The PDK used here is IHP SG13G2 with a modified .lib file: the timing, capacitance and power values were changed, while the .lef, .gds and wire RC files are unchanged. All results below are for the modified .lib, and differ from what the original PDK gives.

## src/rtl/fetch_ctrl.sv

```systemverilog
// Instruction fetch sequencer: issues word requests under a credit limit, pairs in-order responses
// with their PCs in a small buffer for decode, and squashes stale responses after a redirect.
module fetch_ctrl #(
  parameter int unsigned       AWIDTH   = 32,
  parameter int unsigned       DWIDTH   = 32,
  parameter logic [AWIDTH-1:0] BASEADDR = 32'h0100_0000,
  parameter int unsigned       DEPTH    = 2
) (
  input  logic              clk,
  input  logic              rst,
  output logic              mem_req_valid_o,
  input  logic              mem_req_ready_i,
  output logic [AWIDTH-1:0] mem_req_addr_o,
  input  logic              mem_rsp_valid_i,
  input  logic [DWIDTH-1:0] mem_rsp_data_i,
  output logic              insn_valid_o,
  input  logic              insn_ready_i,
  output logic [DWIDTH-1:0] insn_o,
  output logic [AWIDTH-1:0] pc_o,
  input  logic              redirect_valid_i,
  input  logic [AWIDTH-1:0] redirect_pc_i,
  input  logic              halt_i,
  output logic              misalign_o
);

  localparam int unsigned CW = $clog2(DEPTH + 1);
  localparam int unsigned SW = CW + 1;
  localparam int unsigned PW = (DEPTH > 1) ? $clog2(DEPTH) : 1;

  typedef enum logic [2:0] {StBoot, StRun, StHalt, StFlush, StErr} state_e;

  state_e            state_q, state_d;
  logic [AWIDTH-1:0] next_pc_q, next_pc_d;
  logic [CW-1:0]     infl_q, infl_d;
  logic [CW-1:0]     drop_q, drop_d;
  logic              misalign_q, misalign_d;

  logic [DWIDTH-1:0] buf_insn_q [DEPTH];
  logic [DWIDTH-1:0] buf_insn_d [DEPTH];
  logic [AWIDTH-1:0] buf_pc_q   [DEPTH];
  logic [AWIDTH-1:0] buf_pc_d   [DEPTH];
  logic [PW-1:0]     buf_head_q, buf_head_d, buf_tail_q, buf_tail_d;
  logic [CW-1:0]     buf_cnt_q, buf_cnt_d;

  logic [AWIDTH-1:0] pcq_q [DEPTH];
  logic [AWIDTH-1:0] pcq_d [DEPTH];
  logic [PW-1:0]     pcq_head_q, pcq_head_d, pcq_tail_q, pcq_tail_d;

  logic credit_ok, req_valid, hs, rsp, redir_ok, redir_bad, flush, buf_push, buf_pop;

  function automatic logic [PW-1:0] ptr_inc(input logic [PW-1:0] p);
    if (p == PW'(DEPTH - 1)) return '0;
    return p + PW'(1);
  endfunction

  // Credits count words owed by memory plus words buffered; no bypass of a same-cycle pop.
  assign credit_ok = (SW'(infl_q) + SW'(buf_cnt_q)) < SW'(DEPTH);
  assign req_valid = (state_q == StRun) && !halt_i && credit_ok;
  assign hs        = req_valid && mem_req_ready_i;
  // A response with nothing outstanding (e.g. a request from before reset) is ignored.
  assign rsp       = mem_rsp_valid_i && (infl_q != '0);
  assign redir_bad = redirect_valid_i && (redirect_pc_i[1:0] != 2'b00);
  assign redir_ok  = redirect_valid_i && !redir_bad && (state_q != StErr);
  assign flush     = redir_ok || redir_bad;
  assign buf_push  = rsp && (drop_q == '0) && (state_q != StErr) && !flush;
  assign buf_pop   = (buf_cnt_q != '0) && insn_ready_i && !flush;

  always_comb begin
    state_d    = state_q;
    next_pc_d  = next_pc_q;
    misalign_d = misalign_q | redir_bad;
    infl_d     = infl_q + CW'(hs) - CW'(rsp);
    drop_d     = drop_q;

    if (rsp && (drop_q != '0)) drop_d = drop_q - CW'(1);
    if (hs) next_pc_d = next_pc_q + AWIDTH'(4);
    // Everything still owed, including a request accepted this cycle, becomes stale.
    if (flush) begin
      drop_d = infl_d;
    end
    if (redir_ok) next_pc_d = redirect_pc_i;

    unique case (state_q)
      StBoot:  state_d = StRun;
      StRun: begin
        if (redir_ok)    state_d = (infl_d != '0) ? StFlush : StRun;
        else if (halt_i) state_d = StHalt;
      end
      StHalt: begin
        if (redir_ok)     state_d = (infl_d != '0) ? StFlush : StRun;
        else if (!halt_i) state_d = StRun;
      end
      StFlush: begin
        if (redir_ok)            state_d = (infl_d != '0) ? StFlush : StRun;
        else if (drop_d == '0)   state_d = StRun;
      end
      StErr:   state_d = StErr;
      default: state_d = StErr;
    endcase
    if (redir_bad) state_d = StErr;
  end

  always_comb begin
    buf_insn_d = buf_insn_q;
    buf_pc_d   = buf_pc_q;
    buf_head_d = buf_head_q;
    buf_tail_d = buf_tail_q;
    buf_cnt_d  = buf_cnt_q;
    pcq_d      = pcq_q;
    pcq_head_d = pcq_head_q;
    pcq_tail_d = pcq_tail_q;

    if (flush) begin
      buf_head_d = '0;
      buf_tail_d = '0;
      buf_cnt_d  = '0;
      pcq_head_d = '0;
      pcq_tail_d = '0;
    end else begin
      if (buf_push) begin
        buf_insn_d[buf_tail_q] = mem_rsp_data_i;
        buf_pc_d[buf_tail_q]   = pcq_q[pcq_head_q];
        buf_tail_d             = ptr_inc(buf_tail_q);
        pcq_head_d             = ptr_inc(pcq_head_q);
      end
      if (buf_pop) buf_head_d = ptr_inc(buf_head_q);
      buf_cnt_d = buf_cnt_q + CW'(buf_push) - CW'(buf_pop);
      if (hs) begin
        pcq_d[pcq_tail_q] = next_pc_q;
        pcq_tail_d        = ptr_inc(pcq_tail_q);
      end
    end
  end

  always_ff @(posedge clk) begin
    if (rst) begin
      state_q    <= StBoot;
      next_pc_q  <= BASEADDR;
      infl_q     <= '0;
      drop_q     <= '0;
      misalign_q <= 1'b0;
      buf_head_q <= '0;
      buf_tail_q <= '0;
      buf_cnt_q  <= '0;
      pcq_head_q <= '0;
      pcq_tail_q <= '0;
      for (int i = 0; i < int'(DEPTH); i++) begin
        buf_insn_q[i] <= '0;
        buf_pc_q[i]   <= '0;
        pcq_q[i]      <= '0;
      end
    end else begin
      state_q    <= state_d;
      next_pc_q  <= next_pc_d;
      infl_q     <= infl_d;
      drop_q     <= drop_d;
      misalign_q <= misalign_d;
      buf_head_q <= buf_head_d;
      buf_tail_q <= buf_tail_d;
      buf_cnt_q  <= buf_cnt_d;
      pcq_head_q <= pcq_head_d;
      pcq_tail_q <= pcq_tail_d;
      buf_insn_q <= buf_insn_d;
      buf_pc_q   <= buf_pc_d;
      pcq_q      <= pcq_d;
    end
  end

  assign mem_req_valid_o = req_valid;
  assign mem_req_addr_o  = next_pc_q;
  assign insn_valid_o    = (buf_cnt_q != '0);
  assign insn_o          = buf_insn_q[buf_head_q];
  assign pc_o            = buf_pc_q[buf_head_q];
  assign misalign_o      = misalign_q;

  a_no_overflow: assert property (@(posedge clk) disable iff (rst)
    !(buf_push && !buf_pop && (buf_cnt_q == CW'(DEPTH))));

endmodule

```

## config.mk

```make
export PLATFORM = ihp-sg13g2
export DESIGN_NAME = fetch_ctrl
export DESIGN_NICKNAME = d
export VERILOG_FILES = /design/src/rtl/fetch_ctrl.sv
export SDC_FILE = /design/constraint.sdc
export NUM_CORES = 1
export LEC_CHECK = 0
export ABC_CLOCK_PERIOD_IN_PS = 1500
export BUFFER_PORTS_ARGS = -buffer_cell sg13g2_buf_2
export CAP_MARGIN = 20
export CORE_MARGIN = 18
export CORE_UTILIZATION = 40
export DETAILED_ROUTE_END_ITERATION = 10
export LIB_FILES = /design/modified/sg13g2_stdcell_typ_1p20V_25C.lib
export PLACE_DENSITY = 0.68
export SLEW_MARGIN = 20
export SYNTH_ARGS = -nofsm -noshare
export SYNTH_HDL_FRONTEND = slang
export SYNTH_SLANG_ARGS = --single-unit
```

## constraint.sdc

```tcl
create_clock -name clk -period 1.5 [get_ports clk]
set_clock_uncertainty 0.1 [all_clocks]
set_input_delay 0.075 -clock clk [delete_from_list [all_inputs] [get_ports clk]]
set_output_delay 0.075 -clock clk [all_outputs]
set_load 0.005 [all_outputs]
```

## ihp-sg13g2_excerpts/config.mk

```make
# Some lines of ihp-sg13g2/config.mk
# A value set with ?= is a default, which the design's own settings replace.
export DONT_USE_CELLS += \
sg13g2_lgcp_1 \
sg13g2_sighold \
sg13g2_slgcp_1 \
sg13g2_dfrbp_2
export IO_PLACER_V ?= Metal2
export IO_PLACER_H ?= Metal3
export CORE_MARGIN ?= 17.5
export PLACE_DENSITY ?= 0.65
export MIN_ROUTING_LAYER    ?= Metal2
export MAX_ROUTING_LAYER    ?= Metal5
```

## ihp-sg13g2_excerpts/tech.lef

```lef
# Some lines of ihp-sg13g2/lef/sg13g2_tech.lef
LAYER Metal1
  TYPE ROUTING ;
  DIRECTION HORIZONTAL ;
  PITCH 0.42 ;
  WIDTH 0.16 ;
END Metal1
LAYER Metal2
  TYPE ROUTING ;
  DIRECTION VERTICAL ;
  PITCH 0.48 ;
  WIDTH 0.20 ;
END Metal2
LAYER Metal3
  TYPE ROUTING ;
  DIRECTION HORIZONTAL ;
  PITCH 0.42 ;
  WIDTH 0.20 ;
END Metal3
LAYER Metal4
  TYPE ROUTING ;
  DIRECTION VERTICAL ;
  PITCH 0.48 ;
  WIDTH 0.20 ;
END Metal4
LAYER Metal5
  TYPE ROUTING ;
  DIRECTION HORIZONTAL ;
  PITCH 0.42 ;
  WIDTH 0.20 ;
END Metal5
# Some lines of ihp-sg13g2/lef/sg13g2_stdcell.lef
SITE CoreSite
  CLASS CORE ;
  SIZE 0.48 BY 3.78 ;
END CoreSite
```

## ihp-sg13g2_excerpts/setRC.tcl

```tcl
# Some lines of ihp-sg13g2/setRC.tcl
# kohm/um and pF/um, for estimates until the routed wires are extracted.
set_layer_rc -layer Metal2 -resistance 2.53519E-03 -capacitance 1.69121E-04
set_layer_rc -layer Metal3 -resistance 1.54329E-03 -capacitance 1.82832E-04
set_layer_rc -layer Metal4 -resistance 6.31424E-04 -capacitance 1.66454E-04
set_layer_rc -layer Metal5 -resistance 6.84051E-04 -capacitance 8.57431E-05
set_wire_rc -signal -resistance 2.07259E-03 -capacitance 1.73072E-04
set_wire_rc -clock -resistance 2.48603E-03 -capacitance 1.44812E-04
```

## ihp-sg13g2_excerpts/modified/cells.lib

```liberty
/* modified .lib: these are not the original PDK's values */
/* An excerpt, not the whole library; the values are the modified ones that the flow read. Cells:
   for some kinds of gate, the type with the most instances after synthesis of run 1. It also covers
   part of the worst setup path after layout of run 1. Some of that path's arcs have their delay
   table, with only the index points near the path's slews and loads. Further tables are examples,
   with their first few index points only. Everything else is left out. */
/* /design/modified/sg13g2_stdcell_typ_1p20V_25C.lib (modified) */
library (sg13g2_stdcell_typ_1p20V_25C) {
  delay_model : table_lookup;
  capacitive_load_unit (1,pf);
  leakage_power_unit : "1pW";
  time_unit : "1ns";
  voltage_unit : "1V";
  nom_voltage : 1.2;
  power_lut_template (POWER_7x7ds1) {
    variable_1 : input_transition_time;
    variable_2 : total_output_net_capacitance;
  }
  lu_table_template (TIMING_DELAY_7x7ds1) {
    variable_1 : input_net_transition;
    variable_2 : total_output_net_capacitance;
  }
  power_lut_template (passive_POWER_7x1ds1) {
    variable_1 : input_transition_time;
  }
  cell (sg13g2_a21oi_1) {
    area : 9.072;
    cell_leakage_power : 151.11;
    pin (Y) {
      direction : "output";
      function : "!((A1*A2)+B1)";
      timing () {
        related_pin : "A1";
        timing_sense : negative_unate;
        timing_type : combinational;
        cell_rise (TIMING_DELAY_7x7ds1) {
          index_1 ("0.0186, 0.0966");
          index_2 ("0.001, 0.0234, 0.039");
          values ( \
            "0.0370591, 0.141175, 0.212301", \
            "0.0573918, 0.166818, 0.238279" \
          );
        }
      }
    }
    pin (A1) {
      direction : "input";
      capacitance : 0.00262211;
    }
    pin (A2) {
      direction : "input";
      capacitance : 0.00265306;
    }
    pin (B1) {
      direction : "input";
      capacitance : 0.00250411;
    }
  }
  cell (sg13g2_and3_1) {
    area : 12.7008;
    cell_leakage_power : 190.661;
    pin (X) {
      direction : "output";
      function : "(A*B*C)";
      timing () {
        related_pin : "A";
        timing_sense : positive_unate;
        timing_type : combinational;
        cell_rise (TIMING_DELAY_7x7ds1) {
          index_1 ("0.0186, 0.0966");
          index_2 ("0.001, 0.0234, 0.039");
          values ( \
            "0.0755163, 0.139027, 0.175956", \
            "0.102228, 0.166167, 0.203338" \
          );
        }
      }
    }
    pin (A) {
      direction : "input";
      capacitance : 0.00332179;
    }
    pin (B) {
      direction : "input";
      capacitance : 0.00329388;
    }
    pin (C) {
      direction : "input";
      capacitance : 0.00330445;
    }
  }
  cell (sg13g2_buf_1) {
    area : 7.2576;
    cell_leakage_power : 131.277;
    pin (X) {
      direction : "output";
      function : "A";
    }
    pin (A) {
      direction : "input";
      capacitance : 0.00230866;
    }
  }
  cell (sg13g2_buf_4) {
    area : 14.5152;
    pin (X) {
      direction : "output";
      function : "A";
      timing () {
        related_pin : "A";
        timing_sense : positive_unate;
        timing_type : combinational;
        cell_rise (TIMING_DELAY_7x7ds1) {
          index_1 ("0.0966, 0.174");
          index_2 ("0.001, 0.0936");
          values ( \
            "0.10018, 0.168525", \
            "0.126441, 0.196987" \
          );
        }
      }
    }
    pin (A) {
      direction : "input";
      capacitance : 0.00377619;
    }
  }
  cell (sg13g2_dfrbpq_1) {
    area : 48.9888;
    cell_leakage_power : 367.572;
    pin (Q) {
      direction : "output";
      function : "IQ";
      timing () {
        related_pin : "CLK";
        timing_sense : non_unate;
        timing_type : rising_edge;
        cell_fall (TIMING_DELAY_7x7ds1) {
          index_1 ("0.0186, 0.0966");
          index_2 ("0.001, 0.0234");
          values ( \
            "0.0956567, 0.129653", \
            "0.118974, 0.153049" \
          );
        }
      }
    }
    pin (CLK) {
      direction : "input";
      capacitance : 0.00315744;
      internal_power () {
        rise_power (passive_POWER_7x1ds1) {
          index_1 ("0.0186, 0.0966");
          values ( \
            "0.0132562, 0.0127926" \
          );
        }
      }
    }
    pin (D) {
      direction : "input";
      capacitance : 0.00161837;
    }
    pin (RESET_B) {
      direction : "input";
      capacitance : 0.00579879;
    }
    ff (IQ,IQN) {
      clear : "RESET_B'";
      clocked_on : "CLK";
      next_state : "D";
    }
  }
  cell (sg13g2_inv_1) {
    area : 5.4432;
    cell_leakage_power : 69.9336;
    pin (Y) {
      direction : "output";
      function : "!(A)";
      timing () {
        related_pin : "A";
        timing_sense : negative_unate;
        timing_type : combinational;
        cell_rise (TIMING_DELAY_7x7ds1) {
          index_1 ("0.0186, 0.0966");
          index_2 ("0.001, 0.0234, 0.039");
          values ( \
            "0.0141896, 0.0585789, 0.0884145", \
            "0.027485, 0.0878915, 0.118916" \
          );
        }
      }
    }
    pin (A) {
      direction : "input";
      capacitance : 0.00358431;
    }
  }
  cell (sg13g2_mux2_1) {
    area : 18.144;
    cell_leakage_power : 288.217;
    pin (X) {
      direction : "output";
      function : "(!S*A0)+(S*A1)";
      timing () {
        related_pin : "A0";
        timing_sense : positive_unate;
        timing_type : combinational;
        cell_rise (TIMING_DELAY_7x7ds1) {
          index_1 ("0.0186, 0.0966, 0.174");
          index_2 ("0.001, 0.0234, 0.039");
          values ( \
            "0.0598771, 0.1134, 0.147043", \
            "0.0867929, 0.140568, 0.174284", \
            "0.105109, 0.159561, 0.193385" \
          );
        }
      }
      internal_power () {
        related_pin : "S";
        rise_power (POWER_7x7ds1) {
          index_1 ("0.0186, 0.0966, 0.174");
          index_2 ("0.001, 0.0234");
          values ( \
            "0.0105291, 0.0109705", \
            "0.0104231, 0.0108422", \
            "0.0103869, 0.0107239" \
          );
        }
      }
    }
    pin (A0) {
      direction : "input";
      capacitance : 0.00241908;
    }
    pin (A1) {
      direction : "input";
      capacitance : 0.00250961;
    }
    pin (S) {
      direction : "input";
      capacitance : 0.00439377;
    }
  }
  cell (sg13g2_nand2_1) {
    area : 7.2576;
    cell_leakage_power : 71.4961;
    pin (Y) {
      direction : "output";
      function : "!(A*B)";
      timing () {
        related_pin : "B";
        timing_sense : negative_unate;
        timing_type : combinational;
        cell_fall (TIMING_DELAY_7x7ds1) {
          index_1 ("0.0186, 0.0966");
          index_2 ("0.001, 0.0234, 0.039");
          values ( \
            "0.0364633, 0.133302, 0.199533", \
            "0.0620822, 0.171662, 0.238709" \
          );
        }
      }
      internal_power () {
        related_pin : "B";
        rise_power (POWER_7x7ds1) {
          index_1 ("0.0186, 0.0966, 0.174");
          index_2 ("0.001, 0.0234, 0.039");
          values ( \
            "0.00174552, 0.00187754, 0.00185545", \
            "0.00160901, 0.00175573, 0.00176038", \
            "0.00171311, 0.00170054, 0.00173375" \
          );
        }
      }
    }
    pin (A) {
      direction : "input";
      capacitance : 0.0024819;
    }
    pin (B) {
      direction : "input";
      capacitance : 0.00256118;
    }
  }
  cell (sg13g2_nand2b_2) {
    area : 14.5152;
    pin (Y) {
      direction : "output";
      function : "!(!A_N*B)";
      timing () {
        related_pin : "A_N";
        timing_sense : positive_unate;
        timing_type : combinational;
        cell_fall (TIMING_DELAY_7x7ds1) {
          index_1 ("0.0186, 0.0966");
          index_2 ("0.001, 0.0468, 0.078");
          values ( \
            "0.0875821, 0.195762, 0.265173", \
            "0.127282, 0.235696, 0.305196" \
          );
        }
      }
    }
    pin (A_N) {
      direction : "input";
      capacitance : 0.00189172;
    }
    pin (B) {
      direction : "input";
      capacitance : 0.00482947;
    }
  }
  cell (sg13g2_nor2_1) {
    area : 7.2576;
    cell_leakage_power : 70.485;
    pin (Y) {
      direction : "output";
      function : "!(A+B)";
    }
    pin (A) {
      direction : "input";
      capacitance : 0.0026758;
    }
    pin (B) {
      direction : "input";
      capacitance : 0.00256877;
    }
  }
  cell (sg13g2_nor3_2) {
    area : 16.3296;
    pin (Y) {
      direction : "output";
      function : "!(A+B+C)";
      timing () {
        related_pin : "C";
        timing_sense : negative_unate;
        timing_type : combinational;
        cell_rise (TIMING_DELAY_7x7ds1) {
          index_1 ("0.0186, 0.0966, 0.174, 0.3294");
          index_2 ("0.001, 0.0468");
          values ( \
            "0.0416681, 0.228173", \
            "0.0625747, 0.254555", \
            "0.075412, 0.282103", \
            "0.0930492, 0.335527" \
          );
        }
      }
    }
    pin (A) {
      direction : "input";
      capacitance : 0.00506853;
    }
    pin (B) {
      direction : "input";
      capacitance : 0.00506158;
    }
    pin (C) {
      direction : "input";
      capacitance : 0.00490323;
    }
  }
  cell (sg13g2_nor4_2) {
    area : 21.7728;
    pin (Y) {
      direction : "output";
      function : "!(A+B+C+D)";
      timing () {
        related_pin : "C";
        timing_sense : negative_unate;
        timing_type : combinational;
        cell_rise (TIMING_DELAY_7x7ds1) {
          index_1 ("0.0186, 0.0966");
          index_2 ("0.001, 0.0468, 0.078");
          values ( \
            "0.0823406, 0.329855, 0.495853", \
            "0.103649, 0.353366, 0.519866" \
          );
        }
      }
    }
    pin (A) {
      direction : "input";
      capacitance : 0.00506781;
    }
    pin (B) {
      direction : "input";
      capacitance : 0.0050311;
    }
    pin (C) {
      direction : "input";
      capacitance : 0.00499141;
    }
    pin (D) {
      direction : "input";
      capacitance : 0.00486989;
    }
  }
  cell (sg13g2_o21ai_1) {
    area : 9.072;
    cell_leakage_power : 83.5824;
    pin (Y) {
      direction : "output";
      function : "!((A1+A2)*B1)";
      timing () {
        related_pin : "A1";
        timing_sense : negative_unate;
        timing_type : combinational;
        cell_rise (TIMING_DELAY_7x7ds1) {
          index_1 ("0.0186, 0.0966");
          index_2 ("0.001, 0.0234, 0.039");
          values ( \
            "0.0461206, 0.154303, 0.228379", \
            "0.0657903, 0.176662, 0.250934" \
          );
        }
      }
    }
    pin (A1) {
      direction : "input";
      capacitance : 0.00350641;
    }
    pin (A2) {
      direction : "input";
      capacitance : 0.00347422;
    }
    pin (B1) {
      direction : "input";
      capacitance : 0.00333802;
    }
  }
  cell (sg13g2_or3_1) {
    area : 12.7008;
    cell_leakage_power : 165.815;
    pin (X) {
      direction : "output";
      function : "(A+B+C)";
      timing () {
        related_pin : "A";
        timing_sense : positive_unate;
        timing_type : combinational;
        cell_rise (TIMING_DELAY_7x7ds1) {
          index_1 ("0.0186, 0.0966, 0.174");
          index_2 ("0.001, 0.0234");
          values ( \
            "0.0677842, 0.138807", \
            "0.110714, 0.182151", \
            "0.139901, 0.212484" \
          );
        }
      }
    }
    pin (A) {
      direction : "input";
      capacitance : 0.00321685;
    }
    pin (B) {
      direction : "input";
      capacitance : 0.00313426;
    }
    pin (C) {
      direction : "input";
      capacitance : 0.00297982;
    }
  }
  cell (sg13g2_tiehi) {
    area : 7.2576;
    cell_leakage_power : 49.3562;
    pin (L_HI) {
      direction : "output";
      function : "1";
    }
  }
  cell (sg13g2_xnor2_1) {
    area : 14.5152;
    cell_leakage_power : 175.29;
    pin (Y) {
      direction : "output";
      function : "!(A^B)";
      timing () {
        related_pin : "A";
        timing_sense : non_unate;
        timing_type : combinational;
        cell_rise (TIMING_DELAY_7x7ds1) {
          index_1 ("0.0186, 0.0966");
          index_2 ("0.001, 0.0234, 0.039");
          values ( \
            "0.0337256, 0.115577, 0.171335", \
            "0.0508014, 0.135521, 0.191505" \
          );
        }
      }
    }
    pin (A) {
      direction : "input";
      capacitance : 0.00601532;
    }
    pin (B) {
      direction : "input";
      capacitance : 0.00544449;
    }
  }
}
```

The following results are with the modified .lib, not the original.
Use of the excerpt's cells after synthesis of run 1
Instances and area
  nand2_1: count 264, area 1916.0 um2
  dfrbpq_1: count 228, area 11169.4 um2
  nor2_1: count 157, area 1139.4 um2
  a21oi_1: count 149, area 1351.7 um2
  mux2_1: count 97, area 1760.0 um2
  buf_1: count 64, area 464.5 um2
  o21ai_1: count 22, area 199.6 um2
  xnor2_1: count 21, area 304.8 um2
  inv_1: count 17, area 92.5 um2
  and3_1: count 9, area 114.3 um2
  nor3_2: count 4, area 65.3 um2
  or3_1: count 4, area 50.8 um2
  buf_4: count 2, area 29.0 um2
  nand2b_2: count 2, area 29.0 um2
  nor4_2: count 1, area 21.8 um2
  tiehi: count 1, area 7.3 um2
  other types (20): count 211, area 2264.3 um2
  total: count 1253, area 20979.9 um2

Cell delays on the worst setup path of the routed design of run 1
With extracted wires. A load is pins plus wire; the timer also models wire resistance, so a delay can differ from the table's value at that load.
Launch
  path kind: register to register
  launch clock arrival: 0.2577 ns
Arc by arc
  dfrbpq_1: arc CLK -> Q, edge in and out rise -> fall, input wire delay 0.0000 ns, input slew 0.0237 ns, fanout 5, load capacitance 0.0198 pF, arc delay 0.1255 ns
  nand2b_2: arc A_N -> Y, edge in and out fall -> fall, input wire delay 0.0003 ns, input slew 0.0424 ns, fanout 4, load capacitance 0.0184 pF, arc delay 0.1407 ns
  nor4_2: arc C -> Y, edge in and out fall -> rise, input wire delay 0.0002 ns, input slew 0.0698 ns, fanout 1, load capacitance 0.0033 pF, arc delay 0.1089 ns
  buf_2: arc A -> X, edge in and out rise -> rise, input wire delay 0.0000 ns, input slew 0.0859 ns, fanout 3, load capacitance 0.0249 pF, arc delay 0.1111 ns
  buf_1: arc A -> X, edge in and out rise -> rise, input wire delay 0.0012 ns, input slew 0.0549 ns, fanout 5, load capacitance 0.0204 pF, arc delay 0.1088 ns
  nand2_2: arc B -> Y, edge in and out rise -> fall, input wire delay 0.0003 ns, input slew 0.0809 ns, fanout 4, load capacitance 0.0264 pF, arc delay 0.1180 ns
  nor3_2: arc C -> Y, edge in and out fall -> rise, input wire delay 0.0002 ns, input slew 0.1113 ns, fanout 4, load capacitance 0.0148 pF, arc delay 0.1235 ns
  buf_4: arc A -> X, edge in and out rise -> rise, input wire delay 0.0001 ns, input slew 0.1201 ns, fanout 8, load capacitance 0.0425 pF, arc delay 0.1385 ns
  buf_1: arc A -> X, edge in and out rise -> rise, input wire delay 0.0008 ns, input slew 0.0533 ns, fanout 4, load capacitance 0.0142 pF, arc delay 0.0921 ns
  nand2_1: arc B -> Y, edge in and out rise -> fall, input wire delay 0.0001 ns, input slew 0.0592 ns, fanout 1, load capacitance 0.0062 pF, arc delay 0.0736 ns
  a21oi_1: arc A1 -> Y, edge in and out fall -> rise, input wire delay 0.0001 ns, input slew 0.0611 ns, fanout 1, load capacitance 0.0062 pF, arc delay 0.0727 ns
End of the path
  arrival time: 1.4745 ns
  data required time: 1.5766 ns
  path slack: 0.1021 ns

The following results are with the modified .lib, not the original.
==> flow_results.xml, run 1 <==
<?xml version="1.0" encoding="UTF-8"?>
<metrics>
  <group name="placement">
    <metric name="dpl_worst_slack" unit="ns">0.0226</metric>
    <metric name="port_buffer_count" unit="">165</metric>
    <metric name="dp_hpwl" unit="mm">33.5</metric>
    <metric name="last_weighted_congestion_value_of_the_routability_driven_placer" unit="">0.532</metric>
  </group>
  <group name="detailed_routing">
    <metric name="antenna_violating_nets_post_route" unit="">0</metric>
    <metric name="wl" unit="mm">43.4</metric>
    <metric name="drt_pass_1_iters" unit="">4</metric>
    <metric name="number_of_design_rule_violations_left_by_the_first_detailed_router_iteration" unit="">495</metric>
    <metric name="post_route_drc_violation_count" unit="">0</metric>
    <metric name="routed-via-count" unit="">9662</metric>
    <metric name="route.detailed.wl_per_inst" unit="um">24.2</metric>
    <metric name="route.detailed.vias_per_inst" unit="">5.38</metric>
  </group>
  <group name="min_path">
    <metric name="timing.hold.worst.class" unit="">input pin to register</metric>
    <metric name="hold-path-cell-count" unit="">3</metric>
    <metric name="worst_hold_startpoint" unit="">rst</metric>
    <metric name="min_delay_worst_endpoint" unit="">buf_insn_q[50]</metric>
  </group>
  <group name="critical_path">
    <metric name="required" unit="ns">1.58</metric>
    <metric name="ff2ff_setup_slack" unit="ns">0.10</metric>
    <metric name="setup.worst_path.class" unit="">register to register</metric>
    <metric name="r2r_start" unit="">state_q[2]</metric>
    <metric name="ff2ff_path_depth" unit="">10</metric>
    <metric name="worst-endpoint-arrival" unit="ns">1.47</metric>
    <metric name="worstSetupStartpointType" unit="">register</metric>
    <metric name="timing.critical_path.to_type" unit="">register</metric>
    <metric name="worstReg2RegEnd" unit="">pcq_q[37]</metric>
    <metric name="worstPathMaxFanout" unit="">8</metric>
  </group>
  <group name="logic_synthesis">
    <metric name="synth_compound_area_frac" unit="">0.0785</metric>
    <metric name="muxShareOfSynthArea" unit="">0.0839</metric>
    <metric name="synth.yosys.seq_area_share" unit="">0.532</metric>
    <metric name="post_synth_xor_area_fraction" unit="">0.0187</metric>
    <metric name="yosysWarnings" unit="">1</metric>
    <metric name="synth.cell_area" unit="um^2">21000</metric>
    <metric name="postSynthRegisterBits" unit="">228</metric>
    <metric name="synth.area.top_cells" unit="">dfrbpq_1 53%, nand2_1 9.1%, mux2_1 8.4%</metric>
    <metric name="synthDominantCellAreaShare" unit="">0.532</metric>
    <metric name="synthesis.area_per_instance" unit="um^2">16.7</metric>
    <metric name="synth_simple_gate_area_share" unit="">0.229</metric>
    <metric name="synth_top_cell_by_area" unit="">dfrbpq_1</metric>
    <metric name="unique_cell_type_count_in_the_yosys_netlist" unit="">36</metric>
    <metric name="synthesis.instances" unit="">1253</metric>
    <metric name="main_combinational_cell_family_by_area_after_synthesis" unit="">simple AND/OR/NAND/NOR gates</metric>
  </group>
  <group name="sta">
    <metric name="rsz0062_at_grt" unit="">yes</metric>
    <metric name="max-slew-margin-rel" unit="">0.894</metric>
    <metric name="finalCriticalPeriod" unit="ns">1.40</metric>
    <metric name="finalSetupTns" unit="ns">0</metric>
    <metric name="final.setup.worst_slack" unit="ns">0.102</metric>
    <metric name="finalSetupViolations" unit="">0</metric>
    <metric name="finalCritPeriodShare" unit="">0.932</metric>
    <metric name="max_slew.worst_pin.slew" unit="ns">0.266</metric>
    <metric name="finalMaxSlewViolations" unit="">0</metric>
    <metric name="report.final.hold_viol_count" unit="">0</metric>
    <metric name="timing.fmax" unit="MHz">715</metric>
    <metric name="fanout_violations" unit="">0</metric>
  </group>
  <group name="floorplanning">
    <metric name="core" unit="um^2">51800</metric>
    <metric name="design.die.area" unit="um^2">70200</metric>
    <metric name="rows" unit="">60</metric>
    <metric name="floorplan.die.height" unit="um">265</metric>
    <metric name="chipWidth" unit="um">265</metric>
    <metric name="initial_core_util" unit="">0.405</metric>
    <metric name="design.portCount" unit="">170</metric>
    <metric name="floorplan.tapcells" unit="">0</metric>
  </group>
  <group name="global_route">
    <metric name="total_congestion_overflow" unit="">0</metric>
    <metric name="largest_net_degree_at_the_start_of_global_routing" unit="">9</metric>
    <metric name="grt_first_pass_wirelength" unit="mm">67.7</metric>
    <metric name="grt_usage" unit="">0.0810</metric>
    <metric name="grt_antenna_before_repair" unit="">0</metric>
    <metric name="vias_in_the_first_global_route" unit="">10300</metric>
  </group>
  <group name="clocking">
    <metric name="clk_pin_slew" unit="ns">0.02</metric>
    <metric name="cts_tree" unit="">built</metric>
    <metric name="clock_path_buffers" unit="">3</metric>
    <metric name="cts.htree.levels" unit="">3</metric>
    <metric name="cts_buffers" unit="">38</metric>
    <metric name="clock_sink_count" unit="">228</metric>
    <metric name="cts.root.buffer_cell" unit="">buf_8</metric>
    <metric name="clk-insertion-delay-late" unit="ns">0.26</metric>
  </group>
  <group name="power">
    <metric name="peakVddDrop" unit="V">0.0114</metric>
    <metric name="power.density_cell_area" unit="nW/um^2">578</metric>
    <metric name="power" unit="uW">15700</metric>
    <metric name="power.static_leakage" unit="uW">1.49</metric>
  </group>
  <group name="cells_and_area">
    <metric name="fillers" unit="">2899</metric>
    <metric name="antenna_cells_inserted" unit="">0</metric>
    <metric name="drive_above_1_share" unit="">0.141</metric>
    <metric name="layout_common_cells" unit="">264 x nand2_1, 228 x dfrbpq_1, 228 x tiehi</metric>
    <metric name="design.final.nets" unit="">1865</metric>
    <metric name="ff_latch_area" unit="um^2">11200</metric>
    <metric name="growth_of_design_area_from_synthesis_to_finish" unit="%">29.1</metric>
    <metric name="multi_input_combinational_cell_area" unit="um^2">8610</metric>
    <metric name="utilization" unit="">0.523</metric>
    <metric name="layout.cells.most_common" unit="">nand2_1</metric>
  </group>
  <group name="run_status">
    <metric name="outcome" unit="">completed</metric>
  </group>
  <group name="flow_run">
    <metric name="maxCapViolations" unit="">0</metric>
  </group>
</metrics>
## report_power, final
part / switching (uW) / internal [uW] / total [uW]
Clock: 1940 / 3160 / 5100
Sequential: 57.3 / 9980 / 10000
Combinational: 290 / 227 / 518
Total: 2290 / 13400 / 15700
## kinds of logic (layout without fill, tap and decap cells)
| family | Yosys count | after routing |
|---|---|---|
| AO/OA/AOI/OAI | 178 | 178 |
| flip-flops | 228 | 228 |
| multiplexers | 97 | 97 |
| XOR/XNOR | 27 | 27 |
| buffers and inverters | 130 | 443 |
| AND/OR/NAND/NOR | 591 | 591 |
| other | 2 | 232 |
## repair_timing
| action | CTS | global route |
|---|---|---|
| hold endpoints to repair | 103 | 0 |
| setup buffers | 0 | 4 |
| setup endpoints to repair | 0 | 104 |
| hold buffers | 66 | 0 |
| resized for setup | 0 | 9 |
## worst max path at each step
stage	start	endpoint	slack, ns
2_1_floorplan	buf_cnt_q[0]	mem_req_addr_o[31]	0.20
3_3_place_gp	halt_i	pcq_q[26]	0.08
3_5_place_dp	halt_i	pcq_q[37]	0.02
4_1_cts	buf_cnt_q[1]	pcq_q[23]	0.005
5_1_grt	state_q[2]	pcq_q[37]	-0.02
6_report	state_q[2]	pcq_q[37]	0.10
## critical path, stage by stage (launching register included)
cell,delay (ns)
dfrbpq_1,0.13
nand2b_2,0.14
nor4_2,0.11
buf_2,0.11
buf_1,0.11
nand2_2,0.12
nor3_2,0.12
buf_4,0.14
buf_1,0.09
nand2_1,0.07
a21oi_1,0.07
## flip-flops by register name, summed over array words and instances, names as in the netlist, 2 cells and up
signal,count
drop_q,2
mem_req_addr_o,30
buf_insn_q,64
pcq_q,60
infl_q,2
buf_cnt_q,2
buf_pc_q,60
state_q,3
## cell usage after synthesis, drive strengths merged
| cell type | count |
|---|---|
| a21oi | 149 |
| nor3 | 88 |
| mux2 | 97 |
| nor4 | 13 |
| nand2 | 266 |
| a22oi | 1 |
| xnor2 | 21 |
| dfrbpq | 228 |
| o21ai | 22 |
| nand2b | 2 |
| and4 | 6 |
| xor2 | 6 |
| a21o | 1 |
| or2 | 3 |
| nand3b | 3 |
| nand3 | 13 |
| nor2b | 5 |
| buf | 113 |
| tiehi | 1 |
| and2 | 8 |
| nor2 | 158 |
| tielo | 1 |
| or3 | 4 |
| and3 | 9 |
| inv | 17 |
| nand4 | 10 |
| or4 | 3 |
| a221oi | 5 |
## per-stage QoR
step,hold WS [ns],instances,cell area [um^2]
floorplan,0.0534,1483,22600
global placement,0.0791,1684,24300
detailed placement,0.0821,1684,24300
CTS,0.0177,1792,27000
global route,0.0227,1796,27100
finish,0.0471,1796,27100
## metal layers
layer | GRT usage | up-vias | wire, um
Metal4 | 0.0000615 | 0 | 450
Metal5 | 0 | - | 0
Metal2 | 0.195 | 4351 | 23000
Metal3 | 0.134 | 91 | 19900
Metal1 | - | 5220 | -
## area by class of cell
cell class,count,share of cell area
clock buffer,41,0.0614
clock inverter,1,0.000402
inverter,17,0.00342
multi-input combinational,893,0.318
sequential,228,0.412
tie,232,0.0622
timing repair buffer,384,0.142
Power figures use the tool's default switching activity.
==> run 2: changes to the inputs <==
--- a/config.mk
+++ b/config.mk
@@ -9,10 +9,10 @@
 export BUFFER_PORTS_ARGS = -buffer_cell sg13g2_buf_2
 export CAP_MARGIN = 20
 export CORE_MARGIN = 18
-export CORE_UTILIZATION = 40
+export CORE_UTILIZATION = 58
 export DETAILED_ROUTE_END_ITERATION = 10
 export LIB_FILES = /design/modified/sg13g2_stdcell_typ_1p20V_25C.lib
-export PLACE_DENSITY = 0.68
+export PLACE_DENSITY = 0.91
 export SLEW_MARGIN = 20
 export SYNTH_ARGS = -nofsm -noshare
 export SYNTH_HDL_FRONTEND = slang
The following results are with the modified .lib, not the original.
==> run 2 against run 1 <==
Worst hold slack improved by 0.028 ns. Power barely moved. Final area barely moved. Non-clock buffer count rose by 3. Setup slack got worse by 0.032 ns. Count of clock-buffer cells in the layout did not move. Sequential cell count did not move. Register-to-register slack got worse by 0.03 ns. Cell count rose by 0.17%. Core utilization rose by 23 points. Routed wire length rose by 10%. Sequential share of layout area barely moved. Critical path type unchanged. Critical endpoint is now mem_req_addr_o[21]. Largest power group unchanged. Highest routed layer unchanged.
==> flow_results.xml, run 2 (same netlist as run 1, synthesis figures left out) <==
<?xml version="1.0" encoding="UTF-8"?>
<metrics>
  <group name="critical_path">
    <metric name="worstReg2RegEnd" unit="">mem_req_addr_o[21]</metric>
    <metric name="worst-endpoint-arrival" unit="ns">1.50</metric>
    <metric name="timing.critical_path.to_type" unit="">register</metric>
    <metric name="ff2ff_setup_slack" unit="ns">0.07</metric>
    <metric name="worstSetupStartpointType" unit="">register</metric>
    <metric name="r2r_start" unit="">state_q[0]</metric>
    <metric name="setup.worst_path.class" unit="">register to register</metric>
    <metric name="required" unit="ns">1.57</metric>
    <metric name="ff2ff_path_depth" unit="">9</metric>
    <metric name="worstPathMaxFanout" unit="">7</metric>
  </group>
  <group name="cells_and_area">
    <metric name="most_flop_heavy_register" unit="">buf_insn_q</metric>
    <metric name="antenna_cells_inserted" unit="">0</metric>
    <metric name="design_area" unit="um^2">27100</metric>
    <metric name="fillers" unit="">1349</metric>
    <metric name="instances_no_fill" unit="">1799</metric>
    <metric name="design.final.nets" unit="">1868</metric>
    <metric name="drive_above_1_share" unit="">0.141</metric>
    <metric name="growth_of_design_area_from_synthesis_to_finish" unit="%">29.2</metric>
    <metric name="largest_register_ff_count" unit="">64</metric>
    <metric name="layout_common_cells" unit="">263 x nand2_1, 228 x dfrbpq_1, 228 x tiehi</metric>
    <metric name="layout.cells.most_common" unit="">nand2_1</metric>
    <metric name="reg.largest.list" unit="">buf_insn_q (64), buf_pc_q (60), pcq_q (60)</metric>
  </group>
  <group name="power">
    <metric name="seqPwrFrac" unit="">0.641</metric>
    <metric name="power.share.switching" unit="">0.146</metric>
    <metric name="peakVddDrop" unit="V">0.00826</metric>
    <metric name="power_frac_comb" unit="">0.034</metric>
    <metric name="share_clk_of_total_power" unit="">0.324</metric>
    <metric name="power.net_switching" unit="uW">2290</metric>
    <metric name="intPower" unit="uW">13400</metric>
    <metric name="power.density_cell_area" unit="nW/um^2">578</metric>
    <metric name="power.static_leakage" unit="uW">0.694</metric>
  </group>
  <group name="detailed_routing">
    <metric name="route.detailed.wl_per_inst" unit="um">26.7</metric>
    <metric name="routed-via-count" unit="">10600</metric>
    <metric name="antenna_violating_nets_post_route" unit="">0</metric>
    <metric name="number_of_design_rule_violations_left_by_the_first_detailed_router_iteration" unit="">675</metric>
    <metric name="route.detailed.vias_per_inst" unit="">5.90</metric>
    <metric name="wl" unit="mm">48.0</metric>
    <metric name="post_route_drc_violation_count" unit="">0</metric>
    <metric name="drt_pass_1_iters" unit="">5</metric>
  </group>
  <group name="clocking">
    <metric name="cts.htree.levels" unit="">3</metric>
    <metric name="clk_pin_slew" unit="ns">0.02</metric>
    <metric name="cts.root.buffer_cell" unit="">buf_8</metric>
    <metric name="clock_sink_count" unit="">228</metric>
    <metric name="clock_path_buffers" unit="">3</metric>
    <metric name="cts_buffers" unit="">38</metric>
    <metric name="clk-insertion-delay-late" unit="ns">0.26</metric>
    <metric name="cts_tree" unit="">built</metric>
  </group>
  <group name="placement">
    <metric name="port_buffer_count" unit="">165</metric>
    <metric name="place_inst" unit="">1686</metric>
    <metric name="dp_hpwl" unit="mm">33.4</metric>
    <metric name="place_area" unit="um^2">24300</metric>
    <metric name="last_weighted_congestion_value_of_the_routability_driven_placer" unit="">0.547</metric>
  </group>
  <group name="min_path">
    <metric name="timing.hold.worst.class" unit="">input pin to register</metric>
    <metric name="min_delay_worst_endpoint" unit="">state_q[0]</metric>
    <metric name="worst_hold_startpoint" unit="">halt_i</metric>
    <metric name="hold-path-cell-count" unit="">5</metric>
  </group>
  <group name="sta">
    <metric name="finalSetupViolations" unit="">0</metric>
    <metric name="max_slew.worst_pin.slew" unit="ns">0.242</metric>
    <metric name="worst_hold_slack" unit="ns">0.0748</metric>
    <metric name="finalSetupTns" unit="ns">0</metric>
    <metric name="fanout_violations" unit="">0</metric>
    <metric name="finalCritPeriodShare" unit="">0.954</metric>
    <metric name="max-slew-margin-rel" unit="">0.903</metric>
    <metric name="finalCriticalPeriod" unit="ns">1.43</metric>
    <metric name="rsz0062_at_grt" unit="">yes</metric>
    <metric name="report.final.hold_viol_count" unit="">0</metric>
    <metric name="timing.fmax" unit="MHz">699</metric>
    <metric name="finalMaxSlewViolations" unit="">0</metric>
  </group>
  <group name="global_route">
    <metric name="total_congestion_overflow" unit="">0</metric>
    <metric name="grt_usage" unit="">0.122</metric>
    <metric name="largest_net_degree_at_the_start_of_global_routing" unit="">9</metric>
    <metric name="vias_in_the_first_global_route" unit="">10500</metric>
    <metric name="grt_antenna_before_repair" unit="">0</metric>
    <metric name="grt_first_pass_wirelength" unit="mm">73.5</metric>
  </group>
  <group name="floorplanning">
    <metric name="chipWidth" unit="um">226</metric>
    <metric name="floorplan.die.height" unit="um">226</metric>
    <metric name="design.die.area" unit="um^2">51200</metric>
    <metric name="rows" unit="">50</metric>
    <metric name="floorplan.tapcells" unit="">0</metric>
    <metric name="core" unit="um^2">35800</metric>
    <metric name="design.portCount" unit="">170</metric>
    <metric name="initial_core_util" unit="">0.585</metric>
  </group>
  <group name="run_status">
    <metric name="outcome" unit="">completed</metric>
  </group>
  <group name="flow_run">
    <metric name="maxCapViolations" unit="">0</metric>
  </group>
</metrics>
run 2: cell count changes in the layout (fill, tap and decap cells not counted), sizes merged:
cell         delta
dlygate4sd3     +1
buf             +2
run 2: per-layer routing:
metal | track usage | part of all wire | wire length (um)
Metal2 | 0.329 | 0.53 | 25600
Metal3 | 0.171 | 0.40 | 19300
Metal4 | 0.00549 | 0.062 | 2990
Metal5 | 0 | 0 | 0
run 2: power groups by stage:
stage               Clock (uW)  Combinational, uW  Sequential (uW)
detailed placement           0                400            10100
global route              5310                592            10000
CTS                       5090                500            10000
global placement             0                387            10100
floorplan                    0                253            10100
finish                    5080                540            10000
run 2: timing repair:
item	in CTS	in global routing
endpoints found under the setup margin	1	53
hold endpoints to repair	103	0
setup buffers	1	3
hold buffers	67	0
pin swaps	1	5
gates resized for setup	0	12
run 2: final cells by class:
cell class | count | area (um^2) | area share
Sequential cell | 228 | 11200 | 0.412
Multi-Input combinational cell | 893 | 8630 | 0.318
Timing Repair Buffer | 387 | 3850 | 0.142
Tie cell | 232 | 1680 | 0.0621
Clock buffer | 41 | 1660 | 0.0614
Inverter | 17 | 92.5 | 0.00341
Clock inverter | 1 | 10.9 | 0.000402
run 2: how the worst max path moves through the flow:
stage / slack (ns) / to / start / depth (start not counted)
5_1_grt: -0.03 / pcq_q[27] / buf_cnt_q[1] / 9
6_report: 0.07 / mem_req_addr_o[21] / state_q[0] / 9
3_3_place_gp: 0.14 / pcq_q[18] / halt_i / 10
3_5_place_dp: 0.04 / pcq_q[38] / halt_i / 10
2_1_floorplan: 0.20 / mem_req_addr_o[31] / buf_cnt_q[0] / 10
4_1_cts: 0.04 / pcq_q[27] / state_q[2] / 9
run 2: through the flow:
| stage | power (uW) | utilization | worst slack, ns |
|---|---|---|---|
| after floorplan | 10300 | - | 0.205 |
| after global placement | 10500 | 0.677 | 0.141 |
| after detailed placement | 10500 | 0.677 | 0.0362 |
| after CTS | 15600 | 0.755 | 0.0372 |
| after global routing | 16000 | 0.756 | -0.0310 |
| final | 15700 | 0.756 | 0.0697 |
run 2: critical path, cell delays in order (launching register included):
cell and delay, ns:
dfrbpq_1 0.16, nand2b_2 0.10, nor4_2 0.21, buf_2 0.13, buf_1 0.10, nand4_1 0.12, buf_2 0.12, or3_1 0.16
and3_1 0.07, nor3_1 0.07
==> run 3: changes to the inputs <==
--- a/config.mk
+++ b/config.mk
@@ -8,6 +8,7 @@
 export ABC_CLOCK_PERIOD_IN_PS = 1500
 export BUFFER_PORTS_ARGS = -buffer_cell sg13g2_buf_2
 export CAP_MARGIN = 20
+export CORE_ASPECT_RATIO = 1.2
 export CORE_MARGIN = 18
 export CORE_UTILIZATION = 58
 export DETAILED_ROUTE_END_ITERATION = 10
The following results are with the modified .lib, not the original.
==> run 3 against run 2 <==
Sequential power is essentially flat. Largest power group unchanged. Largest cell class unchanged. Critical path depth stayed put. Worst hold slack worse by 0.0039 ns.
==> flow_results.xml, run 3 (same netlist as run 1, synthesis figures left out) <==
<?xml version="1.0" encoding="UTF-8"?>
<metrics>
  <group name="run_status">
    <metric name="outcome" unit="">completed</metric>
  </group>
  <group name="critical_path">
    <metric name="cp_top_family" unit="">simple AND/OR/NAND/NOR gates</metric>
    <metric name="worstPathMaxFanout" unit="">8</metric>
    <metric name="path_buf_inv" unit="">4</metric>
    <metric name="worstSetupStartpointType" unit="">register</metric>
    <metric name="worst-endpoint-arrival" unit="ns">1.53</metric>
    <metric name="crit_chain" unit="">buf_1 -&gt; nor3_2 -&gt; or4_1 -&gt; nor3_1 -&gt; buf_8 -&gt; buf_8 -&gt; buf_2 -&gt; nand2_1 -&gt; a21oi_1</metric>
    <metric name="required" unit="ns">1.57</metric>
    <metric name="timing.critical_path.to_type" unit="">register</metric>
    <metric name="timing.critical_path.slowest_stage_cell" unit="">or4_1</metric>
    <metric name="critical_path.max_stage_delay" unit="ns">0.28</metric>
    <metric name="setup.worst_path.class" unit="">register to register</metric>
    <metric name="worst_path_most_repeated_cell" unit="">buf_8</metric>
  </group>
  <group name="cells_and_area">
    <metric name="fillers" unit="">1386</metric>
    <metric name="drive_above_1_share" unit="">0.137</metric>
    <metric name="antenna_cells_inserted" unit="">0</metric>
    <metric name="most_flop_heavy_register" unit="">buf_insn_q</metric>
    <metric name="layout.cells.most_common" unit="">nand2_1</metric>
    <metric name="growth_of_design_area_from_synthesis_to_finish" unit="%">29.3</metric>
    <metric name="design_area" unit="um^2">27100</metric>
    <metric name="largest_register_ff_count" unit="">64</metric>
    <metric name="reg.largest.list" unit="">buf_insn_q (64), buf_pc_q (60), pcq_q (60)</metric>
    <metric name="layout_common_cells" unit="">264 x nand2_1, 228 x dfrbpq_1, 228 x tiehi</metric>
    <metric name="utilization" unit="">0.767</metric>
    <metric name="design.final.nets" unit="">1866</metric>
    <metric name="instances_no_fill" unit="">1797</metric>
  </group>
  <group name="flow_run">
    <metric name="maxCapViolations" unit="">0</metric>
  </group>
  <group name="detailed_routing">
    <metric name="route.detailed.wl_per_inst" unit="um">27.0</metric>
    <metric name="number_of_design_rule_violations_left_by_the_first_detailed_router_iteration" unit="">778</metric>
    <metric name="drt_pass_1_iters" unit="">5</metric>
    <metric name="metal2_length" unit="mm">25.7</metric>
    <metric name="wl" unit="mm">48.5</metric>
    <metric name="routed-via-count" unit="">10600</metric>
    <metric name="antenna_violating_nets_post_route" unit="">0</metric>
    <metric name="route.metal4.wl" unit="mm">3.01</metric>
    <metric name="wl_metal3" unit="mm">19.8</metric>
    <metric name="route.detailed.vias_per_inst" unit="">5.91</metric>
    <metric name="post_route_drc_violation_count" unit="">0</metric>
  </group>
  <group name="placement">
    <metric name="place_inst" unit="">1680</metric>
    <metric name="last_weighted_congestion_value_of_the_routability_driven_placer" unit="">0.563</metric>
    <metric name="dpl_worst_slack" unit="ns">0.0312</metric>
    <metric name="port_buffer_count" unit="">165</metric>
    <metric name="dp_hpwl" unit="mm">32.7</metric>
    <metric name="place_area" unit="um^2">24300</metric>
  </group>
  <group name="sta">
    <metric name="finalSetupViolations" unit="">0</metric>
    <metric name="report.final.hold_viol_count" unit="">0</metric>
    <metric name="timing.fmax" unit="MHz">686</metric>
    <metric name="finalMaxSlewViolations" unit="">0</metric>
    <metric name="finalCriticalPeriod" unit="ns">1.46</metric>
    <metric name="max-slew-margin-rel" unit="">0.880</metric>
    <metric name="max_slew.worst_pin.slew" unit="ns">0.300</metric>
    <metric name="finalCritPeriodShare" unit="">0.971</metric>
    <metric name="rsz0062_at_grt" unit="">yes</metric>
    <metric name="finalSetupTns" unit="ns">0</metric>
    <metric name="fanout_violations" unit="">0</metric>
    <metric name="final.setup.worst_slack" unit="ns">0.0428</metric>
  </group>
  <group name="floorplanning">
    <metric name="design.portCount" unit="">170</metric>
    <metric name="rows" unit="">54</metric>
    <metric name="floorplan.die.height" unit="um">244</metric>
    <metric name="core" unit="um^2">35400</metric>
    <metric name="design.die.area" unit="um^2">51200</metric>
    <metric name="floorplan.tapcells" unit="">0</metric>
    <metric name="initial_core_util" unit="">0.593</metric>
    <metric name="chipWidth" unit="um">210</metric>
  </group>
  <group name="clocking">
    <metric name="cts_tree" unit="">built</metric>
    <metric name="clk-insertion-delay-late" unit="ns">0.26</metric>
    <metric name="clock_path_buffers" unit="">3</metric>
    <metric name="cts.htree.levels" unit="">3</metric>
    <metric name="cts.root.buffer_cell" unit="">buf_8</metric>
    <metric name="clock_sink_count" unit="">228</metric>
    <metric name="clk_pin_slew" unit="ns">0.02</metric>
    <metric name="cts_buffers" unit="">38</metric>
  </group>
  <group name="global_route">
    <metric name="largest_net_degree_at_the_start_of_global_routing" unit="">9</metric>
    <metric name="grt_usage" unit="">0.124</metric>
    <metric name="total_congestion_overflow" unit="">0</metric>
    <metric name="grt_first_pass_wirelength" unit="mm">74.4</metric>
    <metric name="grt_antenna_before_repair" unit="">0</metric>
    <metric name="vias_in_the_first_global_route" unit="">10600</metric>
  </group>
  <group name="power">
    <metric name="power.density_cell_area" unit="nW/um^2">579</metric>
    <metric name="peakVddDrop" unit="V">0.0172</metric>
    <metric name="power.static_leakage" unit="uW">0.660</metric>
  </group>
  <group name="min_path">
    <metric name="timing.hold.worst.class" unit="">input pin to register</metric>
  </group>
</metrics>
==> run 3: tightest hold or removal path, cell delays in order <==
cell,delay [ns]
buf_2,0.06
mux2_1,0.10
nand3_1,0.04
a221oi_1,0.05
mux2_1,0.07
==> run 3: power by group <==
part | internal (uW) | switching, uW | total, uW
Clock | 3160 | 1960 | 5110
Sequential | 9980 | 59.5 | 10000
Combinational | 229 | 312 | 541
==> run 3: path summary, 6_finish.rpt <==
path,from,to,slack (ns),depth (start not counted)
hold / removal,halt_i,state_q[0],0.07,5
setup reg to reg,state_q[1],buf_insn_q[11],0.04,9
hold reg to reg,misalign_o,misalign_o,0.09,2
setup / recovery,state_q[1],buf_insn_q[11],0.04,9
==> run 3: area by class of cell <==
class | instances | area, um^2 | share of cell area
tie | 232 | 1680 | 0.0621
timing repair buffer | 385 | 3900 | 0.144
sequential | 228 | 11200 | 0.412
clock buffer | 41 | 1660 | 0.0613
clock inverter | 1 | 10.9 | 0.000401
multi-input combinational | 893 | 8610 | 0.317
inverter | 17 | 92.5 | 0.00341
==> run 3: metrics by stage <==
step / hold slack, ns / total power [uW]
2_1_floorplan: 0.0534 / 10300
3_3_place_gp: 0.0794 / 10500
3_5_place_dp: 0.0849 / 10500
4_1_cts: 0.0399 / 15600
5_1_grt: 0.0624 / 16000
6_report: 0.0709 / 15700
==> run 3: repair_timing <==
item | CTS | global route
hold endpoints to repair | 103 | 0
gates resized for setup | 0 | 2
hold buffers | 67 | 0
setup buffers | 0 | 8
setup endpoints to repair | 0 | 147
==> run 3: routing by layer <==
metal | global-route usage | up-vias | part of all wire
Metal3 | 0.175 | 442 | 0.41
Metal2 | 0.337 | 4949 | 0.53
Metal1 | - | 5232 | -
Metal5 | 0 | - | 0.00043
Metal4 | 0.00573 | 2 | 0.062
